## config.mk

```make
export PLATFORM = asap7
export DESIGN_NAME = frame_buf_cfg_bank
export DESIGN_NICKNAME = d
export VERILOG_FILES = /design/src/rtl/frame_buf_pkg.sv /design/src/rtl/frame_buf_sequencer.sv /design/src/rtl/frame_buf_cfg_bank.sv
export SDC_FILE = /design/constraint.sdc
export NUM_CORES = 1
export LEC_CHECK = 0
export ABC_CLOCK_PERIOD_IN_PS = 600
export BUFFER_PORTS_ARGS = -buffer_cell BUFx2_ASAP7_75t_R
export CORE_MARGIN = 0.75
export CORE_UTILIZATION = 57
export CORNER = TC
export CTS_BUF_LIST = BUFx4_ASAP7_75t_R
export DETAILED_ROUTE_END_ITERATION = 10
export PLACE_DENSITY = 0.8
export SYNTH_ARGS = -nofsm -noshare
export SYNTH_HDL_FRONTEND = slang
export SYNTH_HIERARCHICAL = 1
export SYNTH_MINIMUM_KEEP_SIZE = 0
export SYNTH_SLANG_ARGS = --single-unit
```

## constraint.sdc

```tcl
# times in ps, capacitances in fF
create_clock -name clk -period 600 [get_ports clk]
set_input_delay 30 -clock clk [delete_from_list [all_inputs] [get_ports clk]]
set_output_delay 30 -clock clk [all_outputs]
set_load 1 [all_outputs]
```

## src/rtl/frame_buf_pkg.sv

```systemverilog
// -----------------------------------------------------------------------------
// frame_buf_pkg
// Shared definitions for the frame buffer config/status bank:
//   - Avalon word addresses of the register map
//   - CTRL / IRQ bit positions and the STATUS pointer field offset
//   - sequencer state encoding (visible to software through STATUS[1:0])
// -----------------------------------------------------------------------------
package frame_buf_pkg;

    // Register map (word addresses)
    localparam int ADDR_CTRL      = 0;
    localparam int ADDR_IMG_SIZE  = 1;
    localparam int ADDR_BUF_FULL  = 2;
    localparam int ADDR_IRQ_STAT  = 3;
    localparam int ADDR_IRQ_MASK  = 4;
    localparam int ADDR_FRAME_CNT = 5;
    localparam int ADDR_STATUS    = 6;
    localparam int BASE_OFFSET    = 16;

    // CTRL bits
    localparam int CTRL_ENABLE_BIT     = 0;
    localparam int CTRL_SOFT_CLEAR_BIT = 1;

    // IRQ_STAT / IRQ_MASK bits
    localparam int IRQ_FRAME_DONE_BIT = 0;
    localparam int IRQ_UNDERRUN_BIT   = 1;
    localparam int IRQ_W              = 2;

    // STATUS: ptr field starts here
    localparam int STATUS_PTR_LSB = 8;

    // Sequencer states; encoding is software-visible
    typedef enum logic [1:0] {
        ST_IDLE   = 2'd0,
        ST_SEARCH = 2'd1,
        ST_ACTIVE = 2'd2
    } seq_state_t;

endpackage

```

## src/rtl/frame_buf_sequencer.sv

```systemverilog
// -----------------------------------------------------------------------------
// frame_buf_sequencer
// Hands full buffers to the reader in strict ring order and releases each one
// when the reader signals the end of the frame.
//
// Ports:
//   clk, rst        clock, asynchronous active-high reset
//   enable          CTRL.enable
//   soft_clear      one-cycle CTRL.soft_clear write strobe
//   img_end         reader pulse: current frame consumed
//   full            per-buffer full flags (owned by the register bank)
//   base            per-buffer base addresses
//   state, ptr      current FSM state and ring pointer (for STATUS)
//   frame_start     one-cycle pulse on the first cycle of a grant
//   frame_active    reader owns cur_idx
//   cur_idx/base    granted buffer, latched at grant time
//   frame_done      combinational event: release full[cur_idx], count frame
//   underrun        combinational event: SEARCH entered with full[ptr]=0
// -----------------------------------------------------------------------------
module frame_buf_sequencer
    import frame_buf_pkg::*;
#(
    parameter int NUM_BUF = 2,
    parameter int DATA_W  = 32,
    parameter int IDX_W   = (NUM_BUF > 1) ? $clog2(NUM_BUF) : 1
) (
    input  logic                             clk,
    input  logic                             rst,
    input  logic                             enable,
    input  logic                             soft_clear,
    input  logic                             img_end,
    input  logic [NUM_BUF-1:0]               full,
    input  logic [NUM_BUF-1:0][DATA_W-1:0]   base,
    output seq_state_t                       state,
    output logic [IDX_W-1:0]                 ptr,
    output logic                             frame_start,
    output logic                             frame_active,
    output logic [IDX_W-1:0]                 cur_idx,
    output logic [DATA_W-1:0]                cur_base,
    output logic                             frame_done,
    output logic                             underrun
);

    seq_state_t       state_q, state_d;
    logic [IDX_W-1:0] ptr_q, ptr_d;
    logic             entry_q;   // first cycle after entering SEARCH
    logic             grant;

    // NOTE: every signal written here gets a default first, so no path can
    // leave one unassigned and infer a latch.
    always_comb begin
        state_d    = state_q;
        ptr_d      = ptr_q;
        grant      = 1'b0;
        frame_done = 1'b0;

        case (state_q)
            ST_IDLE: begin
                if (enable) state_d = ST_SEARCH;
            end
            ST_SEARCH: begin
                // No skipping: only the buffer at ptr may be granted.
                if (!enable) begin
                    state_d = ST_IDLE;
                end else if (full[ptr_q]) begin
                    grant   = 1'b1;
                    state_d = ST_ACTIVE;
                end
            end
            ST_ACTIVE: begin
                // Dropping enable only takes effect once the frame completes.
                if (img_end) begin
                    frame_done = 1'b1;
                    ptr_d      = (ptr_q == IDX_W'(NUM_BUF - 1)) ? '0 : ptr_q + IDX_W'(1);
                    state_d    = enable ? ST_SEARCH : ST_IDLE;
                end
            end
            default: state_d = ST_IDLE;
        endcase

        // Underrun is flagged once per entry into SEARCH, not every cycle spent waiting.
        underrun = (state_q == ST_SEARCH) && entry_q && !full[ptr_q];

        // soft_clear overrides every transition and suppresses all events.
        if (soft_clear) begin
            state_d    = ST_IDLE;
            ptr_d      = '0;
            grant      = 1'b0;
            frame_done = 1'b0;
            underrun   = 1'b0;
        end
    end

    // NOTE: sequential state uses non-blocking assignments so every register
    // samples pre-edge values regardless of statement order.
    always_ff @(posedge clk or posedge rst) begin
        if (rst) begin
            state_q     <= ST_IDLE;
            ptr_q       <= '0;
            entry_q     <= 1'b0;
            frame_start <= 1'b0;
            cur_idx     <= '0;
            cur_base    <= '0;
        end else begin
            state_q     <= state_d;
            ptr_q       <= ptr_d;
            entry_q     <= (state_d == ST_SEARCH) && (state_q != ST_SEARCH);
            frame_start <= grant;
            // cur_base is a snapshot: later BASE rewrites wait for the next grant.
            if (grant) begin
                cur_idx  <= ptr_q;
                cur_base <= base[ptr_q];
            end
        end
    end

    assign state        = state_q;
    assign ptr          = ptr_q;
    assign frame_active = (state_q == ST_ACTIVE);

endmodule

```

## src/rtl/frame_buf_cfg_bank.sv

```systemverilog
// -----------------------------------------------------------------------------
// frame_buf_cfg_bank
// Avalon-MM config/status bank for an NUM_BUF-deep frame store. Software
// programs base addresses and image size and marks buffers full; the
// sequencer hands them to the reader and releases them on frame end.
//
// Ports:
//   clk, rst             clock, asynchronous active-high reset
//   avalon_write/read    transfer strobes
//   avalon_addr          word address
//   avalon_byteenable    write byte lanes
//   avalon_write_data    write data
//   avalon_read_data     registered read data (1-cycle latency, 0 when idle)
//   img_end              reader pulse: current frame consumed
//   frame_start          one-cycle pulse: new buffer granted
//   frame_active         reader owns cur_idx
//   cur_idx, cur_base    granted buffer index / base address
//   img_size             IMG_SIZE register
//   irq                  |(IRQ_STAT & IRQ_MASK)
// -----------------------------------------------------------------------------
module frame_buf_cfg_bank
    import frame_buf_pkg::*;
#(
    parameter int NUM_BUF = 2,
    parameter int DATA_W  = 32,
    parameter int ADDR_W  = 5,
    parameter int IDX_W   = (NUM_BUF > 1) ? $clog2(NUM_BUF) : 1
) (
    input  logic                clk,
    input  logic                rst,
    input  logic                avalon_write,
    input  logic                avalon_read,
    input  logic [ADDR_W-1:0]   avalon_addr,
    input  logic [DATA_W/8-1:0] avalon_byteenable,
    input  logic [DATA_W-1:0]   avalon_write_data,
    output logic [DATA_W-1:0]   avalon_read_data,
    input  logic                img_end,
    output logic                frame_start,
    output logic                frame_active,
    output logic [IDX_W-1:0]    cur_idx,
    output logic [DATA_W-1:0]   cur_base,
    output logic [DATA_W-1:0]   img_size,
    output logic                irq
);

    // ------------------------------------------------------------------
    // Registers
    // ------------------------------------------------------------------
    logic                           ctrl_en_q;
    logic [DATA_W-1:0]              img_size_q;
    logic [NUM_BUF-1:0]             full_q, full_d;
    logic [IRQ_W-1:0]               irq_stat_q, irq_stat_d;
    logic [IRQ_W-1:0]               irq_mask_q;
    logic [DATA_W-1:0]              frame_cnt_q;
    logic [NUM_BUF-1:0][DATA_W-1:0] base_q;

    // ------------------------------------------------------------------
    // Write decode and byte-lane merge
    // ------------------------------------------------------------------
    logic [DATA_W-1:0]  be_mask;
    logic [DATA_W-1:0]  wdata_m;
    logic               wr_ctrl, wr_img_size, wr_full, wr_irq_stat, wr_irq_mask;
    logic [NUM_BUF-1:0] wr_base;
    logic               soft_clear;
    logic [NUM_BUF-1:0] full_w1s;
    logic [IRQ_W-1:0]   irq_w1c;

    always_comb begin
        be_mask = '0;
        for (int b = 0; b < DATA_W / 8; b++) begin
            be_mask[b*8 +: 8] = {8{avalon_byteenable[b]}};
        end
    end

    assign wdata_m = avalon_write_data & be_mask;

    assign wr_ctrl     = avalon_write && (avalon_addr == ADDR_W'(ADDR_CTRL));
    assign wr_img_size = avalon_write && (avalon_addr == ADDR_W'(ADDR_IMG_SIZE));
    assign wr_full     = avalon_write && (avalon_addr == ADDR_W'(ADDR_BUF_FULL));
    assign wr_irq_stat = avalon_write && (avalon_addr == ADDR_W'(ADDR_IRQ_STAT));
    assign wr_irq_mask = avalon_write && (avalon_addr == ADDR_W'(ADDR_IRQ_MASK));

    always_comb begin
        wr_base = '0;
        for (int i = 0; i < NUM_BUF; i++) begin
            wr_base[i] = avalon_write && (avalon_addr == ADDR_W'(BASE_OFFSET + i));
        end
    end

    assign soft_clear = wr_ctrl && wdata_m[CTRL_SOFT_CLEAR_BIT];
    assign full_w1s   = wr_full     ? wdata_m[NUM_BUF-1:0] : '0;
    assign irq_w1c    = wr_irq_stat ? wdata_m[IRQ_W-1:0]   : '0;

    // ------------------------------------------------------------------
    // Sequencer
    // ------------------------------------------------------------------
    seq_state_t       seq_state;
    logic [IDX_W-1:0] seq_ptr;
    logic             frame_done;
    logic             underrun;

    frame_buf_sequencer #(
        .NUM_BUF (NUM_BUF),
        .DATA_W  (DATA_W),
        .IDX_W   (IDX_W)
    ) u_seq (
        .clk          (clk),
        .rst          (rst),
        .enable       (ctrl_en_q),
        .soft_clear   (soft_clear),
        .img_end      (img_end),
        .full         (full_q),
        .base         (base_q),
        .state        (seq_state),
        .ptr          (seq_ptr),
        .frame_start  (frame_start),
        .frame_active (frame_active),
        .cur_idx      (cur_idx),
        .cur_base     (cur_base),
        .frame_done   (frame_done),
        .underrun     (underrun)
    );

    // ------------------------------------------------------------------
    // Flag next-state: hardware set/clear combined with software W1S/W1C
    // ------------------------------------------------------------------
    always_comb begin
        // Release first, then W1S, so a same-cycle software set wins.
        full_d = full_q;
        if (frame_done) full_d[cur_idx] = 1'b0;
        full_d = full_d | full_w1s;
        if (soft_clear) full_d = '0;

        // W1C first, then hardware set, so a same-cycle event wins.
        irq_stat_d = irq_stat_q & ~irq_w1c;
        irq_stat_d[IRQ_FRAME_DONE_BIT] = irq_stat_d[IRQ_FRAME_DONE_BIT] | frame_done;
        irq_stat_d[IRQ_UNDERRUN_BIT]   = irq_stat_d[IRQ_UNDERRUN_BIT]   | underrun;
    end

    // ------------------------------------------------------------------
    // Read mux (pre-update register values)
    // ------------------------------------------------------------------
    logic [DATA_W-1:0] rd_mux;

    always_comb begin
        rd_mux = '0;
        if (avalon_addr == ADDR_W'(ADDR_CTRL)) begin
            rd_mux[CTRL_ENABLE_BIT] = ctrl_en_q;
        end else if (avalon_addr == ADDR_W'(ADDR_IMG_SIZE)) begin
            rd_mux = img_size_q;
        end else if (avalon_addr == ADDR_W'(ADDR_BUF_FULL)) begin
            rd_mux[NUM_BUF-1:0] = full_q;
        end else if (avalon_addr == ADDR_W'(ADDR_IRQ_STAT)) begin
            rd_mux[IRQ_W-1:0] = irq_stat_q;
        end else if (avalon_addr == ADDR_W'(ADDR_IRQ_MASK)) begin
            rd_mux[IRQ_W-1:0] = irq_mask_q;
        end else if (avalon_addr == ADDR_W'(ADDR_FRAME_CNT)) begin
            rd_mux = frame_cnt_q;
        end else if (avalon_addr == ADDR_W'(ADDR_STATUS)) begin
            rd_mux[1:0]                        = seq_state;
            rd_mux[STATUS_PTR_LSB +: IDX_W]    = seq_ptr;
        end
        for (int i = 0; i < NUM_BUF; i++) begin
            if (avalon_addr == ADDR_W'(BASE_OFFSET + i)) rd_mux = base_q[i];
        end
    end

    // ------------------------------------------------------------------
    // Register updates
    // ------------------------------------------------------------------
    always_ff @(posedge clk or posedge rst) begin
        if (rst) begin
            ctrl_en_q        <= 1'b0;
            img_size_q       <= '0;
            full_q           <= '0;
            irq_stat_q       <= '0;
            irq_mask_q       <= '0;
            frame_cnt_q      <= '0;
            // NOTE: the BASE array is a small flop bank, not a RAM, so it is
            // reset like every other register and reads 0 after reset.
            base_q           <= '0;
            avalon_read_data <= '0;
        end else begin
            if (wr_ctrl && avalon_byteenable[0]) begin
                ctrl_en_q <= avalon_write_data[CTRL_ENABLE_BIT];
            end
            if (wr_img_size) begin
                img_size_q <= (img_size_q & ~be_mask) | wdata_m;
            end
            if (wr_irq_mask && avalon_byteenable[0]) begin
                irq_mask_q <= avalon_write_data[IRQ_W-1:0];
            end
            for (int i = 0; i < NUM_BUF; i++) begin
                if (wr_base[i]) base_q[i] <= (base_q[i] & ~be_mask) | wdata_m;
            end

            full_q     <= full_d;
            irq_stat_q <= irq_stat_d;

            if (soft_clear) begin
                frame_cnt_q <= '0;
            end else if (frame_done) begin
                frame_cnt_q <= frame_cnt_q + DATA_W'(1);
            end

            avalon_read_data <= avalon_read ? rd_mux : '0;
        end
    end

    assign img_size = img_size_q;
    assign irq      = |(irq_stat_q & irq_mask_q);

endmodule

```

After elaboration in Yosys (flattened, before gate mapping)
Index checks and enable logic that the tools add are counted.
{ "totals": {"regBits": 205, "latchBits": 0, "mem_bits_rw": 0, "romBits": 0, "inputBits": 46, "out_inout_bits": 100, "wordCells": 119, "mem_count": 0} }
{ "op_classes": {"add_sub_neg": 2, "n_mul": 0, "div_mod_pow": 0, "order_cmp": 3, "eq_ne": 12, "shifts": 0, "n_mux": 49, "bitwise": 16, "reduce_logical": 22} }
{ "ops": {"columns": ["op", "n"], "rows": [
  ["two-way mux 32 bit", 8],
  ["AND 32 bit", 4],
  ["OR 32 bit", 3],
  ["two-way mux 30 bit", 3],
  ["adder 32 x 1 -> 32 bit (second input constant)", 1],
  ["inverter 32 bit", 1],
  ["two-way mux 31 bit", 1],
  ["two-way mux 2 bit", 14],
  ["two-way mux 23 bit", 1],
  ["two-way mux 1 bit", 19],
  ["== test 5 x 3 -> 1 bit (second input constant)", 3],
  ["logical AND 1 bit", 14],
  ["== test 5 x 2 -> 1 bit (second input constant)", 2],
  ["== test 5 bit (second input constant)", 2],
  ["AND 2 bit", 3],
  ["two-way mux 6 bit", 1],
  ["case mux 2 bit (3 select lines)", 1],
  ["nonzero test 2 bit", 3],
  ["== test 5 x 1 -> 1 bit (second input constant)", 1],
  ["logical NOT 5 bit", 1],
  ["== test 2 x 1 -> 1 bit (second input constant)", 2],
  ["less-than comparator 1 x 2 -> 1 bit (second input constant)", 2],
  ["inverter 2 bit", 2],
  ["== test 2 bit (second input constant)", 1],
  ["10 further kinds", 11]
]} }

Longest topological paths before layout
{ "logic_depth": {"word_depth": 11, "depth_mapped": 10, "mapped_depth_nobuf": 10} }

Cells and area by module
Netlist, hierarchy kept.
{ "modules_own_cells": {"columns": ["module", "n_inst", "cells_per_inst", "area_each_um2", "seq_area_each_um2"], "rows": [
  ["frame_buf_cfg_bank", 1, 813, 121.043, 63.306],
  ["frame_buf_sequencer", 1, 242, 31.260, 14.405]
]} }

Worst setup path after synthesis
Ideal clock, no wire load.
{ "synth_path": {"path_kind": "in2reg", "start": "in avalon_byteenable[0]", "end": "reg frame_cnt_q[22]", "setup_ps": 18.5, "arrival_time_ps": 372.8, "required_time_ps": 581.5, "path_slack_ps": 208.7, "cell_stages": 10, "path_buffers": 0, "path_cell_list": "NAND2x1 > OR4x1 > INVx1 > INVx1 > AND3x1 > INVx1 > OR4x1 > OR4x1 > XOR2x2 > AND2x4"} }
{ "synth_between": {"elab_chain_cells": 4, "elab_cells_between_ends": 5, "cone_classes": "mux (2); bitwise (1); reduce/logical (2)"} }
{ "synth_rtl": {"columns": ["element", "line", "text"], "rows": [
  ["from (decl)", "frame_buf_cfg_bank.sv:34", "input logic [DATA_W/8-1:0] avalon_byteenable,"],
  ["AND 32 bit", "frame_buf_cfg_bank.sv:75", "assign wdata_m = avalon_write_data & be_mask;"],
  ["logical AND 1 bit", "frame_buf_cfg_bank.sv:90", "assign soft_clear = wr_ctrl && wdata_m[CTRL_SOFT_CLEAR_BIT];"],
  ["via soft_clear", "frame_buf_cfg_bank.sv:64", "logic soft_clear;"],
  ["two-way mux 1 bit", "frame_buf_sequencer.sv:85", "if (soft_clear) begin"],
  ["via frame_done", "frame_buf_cfg_bank.sv:99", "logic frame_done;"],
  ["nonzero test 2 bit (no source line)", null, null],
  ["to (signal assigned)", "frame_buf_cfg_bank.sv:203", "frame_cnt_q <= frame_cnt_q + DATA_W'(1);"],
  ["to (decl)", "frame_buf_cfg_bank.sv:54", "logic [DATA_W-1:0] frame_cnt_q;"]
]} }
The timed path passes the listed nets, and every way through them passes these cells.
A chain may end at the register's enable or synchronous reset.

Worst setup path after layout
{ "layout_path": {"start": "reg u_seq.ptr_q, in the netlist u_seq/ptr", "end": "reg u_seq.cur_base[19]"} }
{ "layout_between": {"elab_chain_cells": 6, "elab_cells_between_ends": 8, "cone_classes": "mux (8)"} }
{ "layout_rtl": {"columns": ["element", "line", "text"], "rows": [
  ["from (decl)", "frame_buf_sequencer.sv:45", "logic [IDX_W-1:0] ptr_q, ptr_d;"],
  ["from (signal assigned)", "frame_buf_sequencer.sv:106", "ptr_q <= ptr_d;"],
  ["two-way mux 1 bit (implied by the code) (2 in a row)", "frame_buf_sequencer.sv:65", "end else if (full[ptr_q]) begin"],
  ["two-way mux 1 bit", "frame_buf_sequencer.sv:65", null],
  ["two-way mux 1 bit", "frame_buf_sequencer.sv:63", "if (!enable) begin"],
  ["two-way mux 1 bit", "frame_buf_sequencer.sv:57", "case (state_q)"],
  ["two-way mux 1 bit", "frame_buf_sequencer.sv:85", null],
  ["to (signal assigned)", "frame_buf_sequencer.sv:112", "cur_base <= base[ptr_q];"],
  ["to (decl)", "frame_buf_sequencer.sv:39", "output logic [DATA_W-1:0] cur_base,"]
]} }
Several ways; a longest one is shown, not always the timed one. The select of a mux whose other input is x is not followed.

==> results.cfg <==
[status]
status = complete, no violations

[placed_design]
gp_congestion = 0.554
dp_worst_setup_slack_ps = 158
portBuffers = 145
dp_hpwl_microns = 2230

[routing]
m2_length_microns = 1160
wl_m4_microns = 426
drt_wl_total_microns = 3420
ant_nets = 0
dr.pass1.iters = 6
vias_per_cell = 6.98
drc_errors = 0
drtIter0Drc = 265
avgRoutedWirePerCell_microns = 2.07
vias = 11500
m3_length_microns = 1750

[timing]
rsz0062_at_grt = false
fmax_mhz = 2480
finalMaxSlewViolations = 0
max_slew_margin = 0.239
fin_ws_ps = 197
setup_viol_count_final = 0
finClkSkew_ps = 5.88
worstMarginPinSlew_ps = 244
finalSetupTns_ps = 0
final_hold_viol_count = 0
holdWs_ps = 3.18
timing.final.crit_share = 0.672
fin_crit_ps = 403

[logic_synthesis]
yosysTopAreaCellShare = 0.510
netlist_area_sq_um = 152
synth_adder_area_share = 0
avgSynthCellArea_sq_um = 0.144
synth_comb_area_leader = compound AO/OA/AOI/OAI gates
ys_seq_area_frac = 0.510
synth-xor-area-share = 0.0158
synth.distinct_cells = 33
yosys-top-cells-area = DFFASRHQNx1, OA21x2, OAI22x1, AO21x1, INVx1
synth_top_cells_by_count = DFFASRHQNx1, INVx1, OA21x2, AO21x1, NAND2x1
ys_ff_latch = 205
synth-simple-area-share = 0.141
yosysWarnings = 33
yosys.area.top_type = DFFASRHQNx1
syn_inst = 1055
synthMostInstantiatedCell = DFFASRHQNx1
synth-compound-area-share = 0.245
synth-main-ff-cell = DFFASRHQNx1
async_flop_share = 1.00

[cts]
cts_root_buf = BUFx4
path_clk_slew_ps = 17
cts.sinks = 205
cts_made_buffers = 36
clk_latency_ps = 90
tritoncts = done
clock_path_buffers = 3
h-tree-depth = 2
ctsHoldBuffers = 121
ctsResizeCount = 0
cts_setup_buffers = 0

[global_routing]
grtUsageTotal = 0.128
grt_pass1_vias = 10400
grt_pass1_wl_microns = 5310
grt-ovfl-total = 0
grt_max_degree = 88

[floorplanning]
core.rowCount = 60
die_w_microns = 17.8
start_util = 0.576
num_io_pins = 146
core_area_sq_um = 264
die_area_sq_um = 318
die-height_microns = 17.8

[critical_path]
cp_max_fo = 34
worst-endpoint-arrival_ps = 473
end_kind = flop
crit_type = flop to flop
cp.required_ps = 670
startpoint_type = flop

[final_layout]
fin_util = 0.703
antennaDiodeCount = 0
nets = 1564
drive_above_1_share = 0.390
syn2layout_area_growth_pct = 22.0

[power]
cellPowerDensity_nw_per_um2 = 7150
totalPowerFinal_w = 0.00133
vdd_drop_max_mv = 4.06
leakagePower_nw = 136

[run]
max_cap_violations = 0

[worst_hold_path]
hold_class = primary input to flop
==> through the flow <==
stage,cells,area (sq um)
final,1653,186
after global routing,1653,186
after CTS,1646,185
after detailed placement,1472,171
after global placement,1472,171
after floorplan,1258,161
==> critical path, stage by stage (launching register included) <==
cell and delay, ps:
DFFASRHQNx1 90, AND2x2 40, AO21x1 83, NAND2x2 111
OA21x2 47
==> sequential cells by signal, indices dropped and copies added (netlist names), 32 cells and up <==
register and flops:
base_q 64, avalon_read_data 32, u_seq/cur_base 32, frame_cnt_q 32, img_size 32
==> metal layers <==
| metal | part of all wire | GRT usage | vias up |
|---|---|---|---|
| M1 | - | - | 4179 |
| M2 | 0.34 | 0.302 | 6367 |
| M3 | 0.51 | 0.274 | 859 |
| M4 | 0.12 | 0.0245 | 126 |
| M5 | 0.027 | 0.0256 | 0 |
| M6 | 0 | 0 | 0 |
| M7 | 0 | 0 | - |
==> report_power, final <==
| part | internal [W] | switching (W) | total [W] | leakage [nW] |
|---|---|---|---|---|
| combinational | 0.000267 | 0.000228 | 0.000495 | 92.0 |
| sequential | 0.000468 | 0.0000769 | 0.000545 | 37.4 |
| clock | 0.000149 | 0.000140 | 0.000289 | 6.12 |
==> path summary, 6_finish.rpt <==
path / to / cells after the start / slack (ps) / start
hold reg to reg: u_seq/cur_idx / 1 / 62 / u_seq/cur_idx
setup reg to reg: u_seq/cur_base[19] / 4 / 197 / u_seq/ptr
min in group asynchronous: u_seq/cur_base[12] / 4 / 14 / rst
max in group asynchronous: img_size[28] / 6 / 427 / rst
hold / removal: base_q[7] / 4 / 3 / avalon_write_data[7]
setup / recovery: u_seq/cur_base[19] / 4 / 197 / u_seq/ptr
==> final cells by class <==
cell class                 instances  area (sq um)
clock buffer                      50          5.10
timing repair buffer             283          21.0
tap                              120          3.50
tie                              205          8.97
sequential                       205          77.7
inverter                         188          8.31
multi-input combinational        599          61.1
fill                            1351          78.4
clock inverter                     3         0.175
==> cell families (layout without fill, tap and decap cells) <==
logic type      after synthesis  count (layout)
other cells                   2             205
compound gates              347             347
flops                       205             205
xor+xnor                     15              15
buf+inv                     249             524
simple gates                237             237
==> placed cells by master, fill, tap and decap left out, types with 7 or more instances in the layout <==
cell type	synthesis	layout
OR2x2	17	17
AO21x1	93	93
BUFx4	0	50
AND3x1	19	19
BUFx2	31	273
OA21x2	165	165
OAI22x1	61	61
AND2x2	50	50
NAND2x1	88	88
XOR2x2	13	13
INVx1	186	184
OAI21x1	17	17
OR4x1	18	18
DFFASRHQNx1	205	205
TIEHIx1	2	205
OR3x1	28	28
BUFx3	24	7
Note: power is estimated with default switching activity, not from simulation.
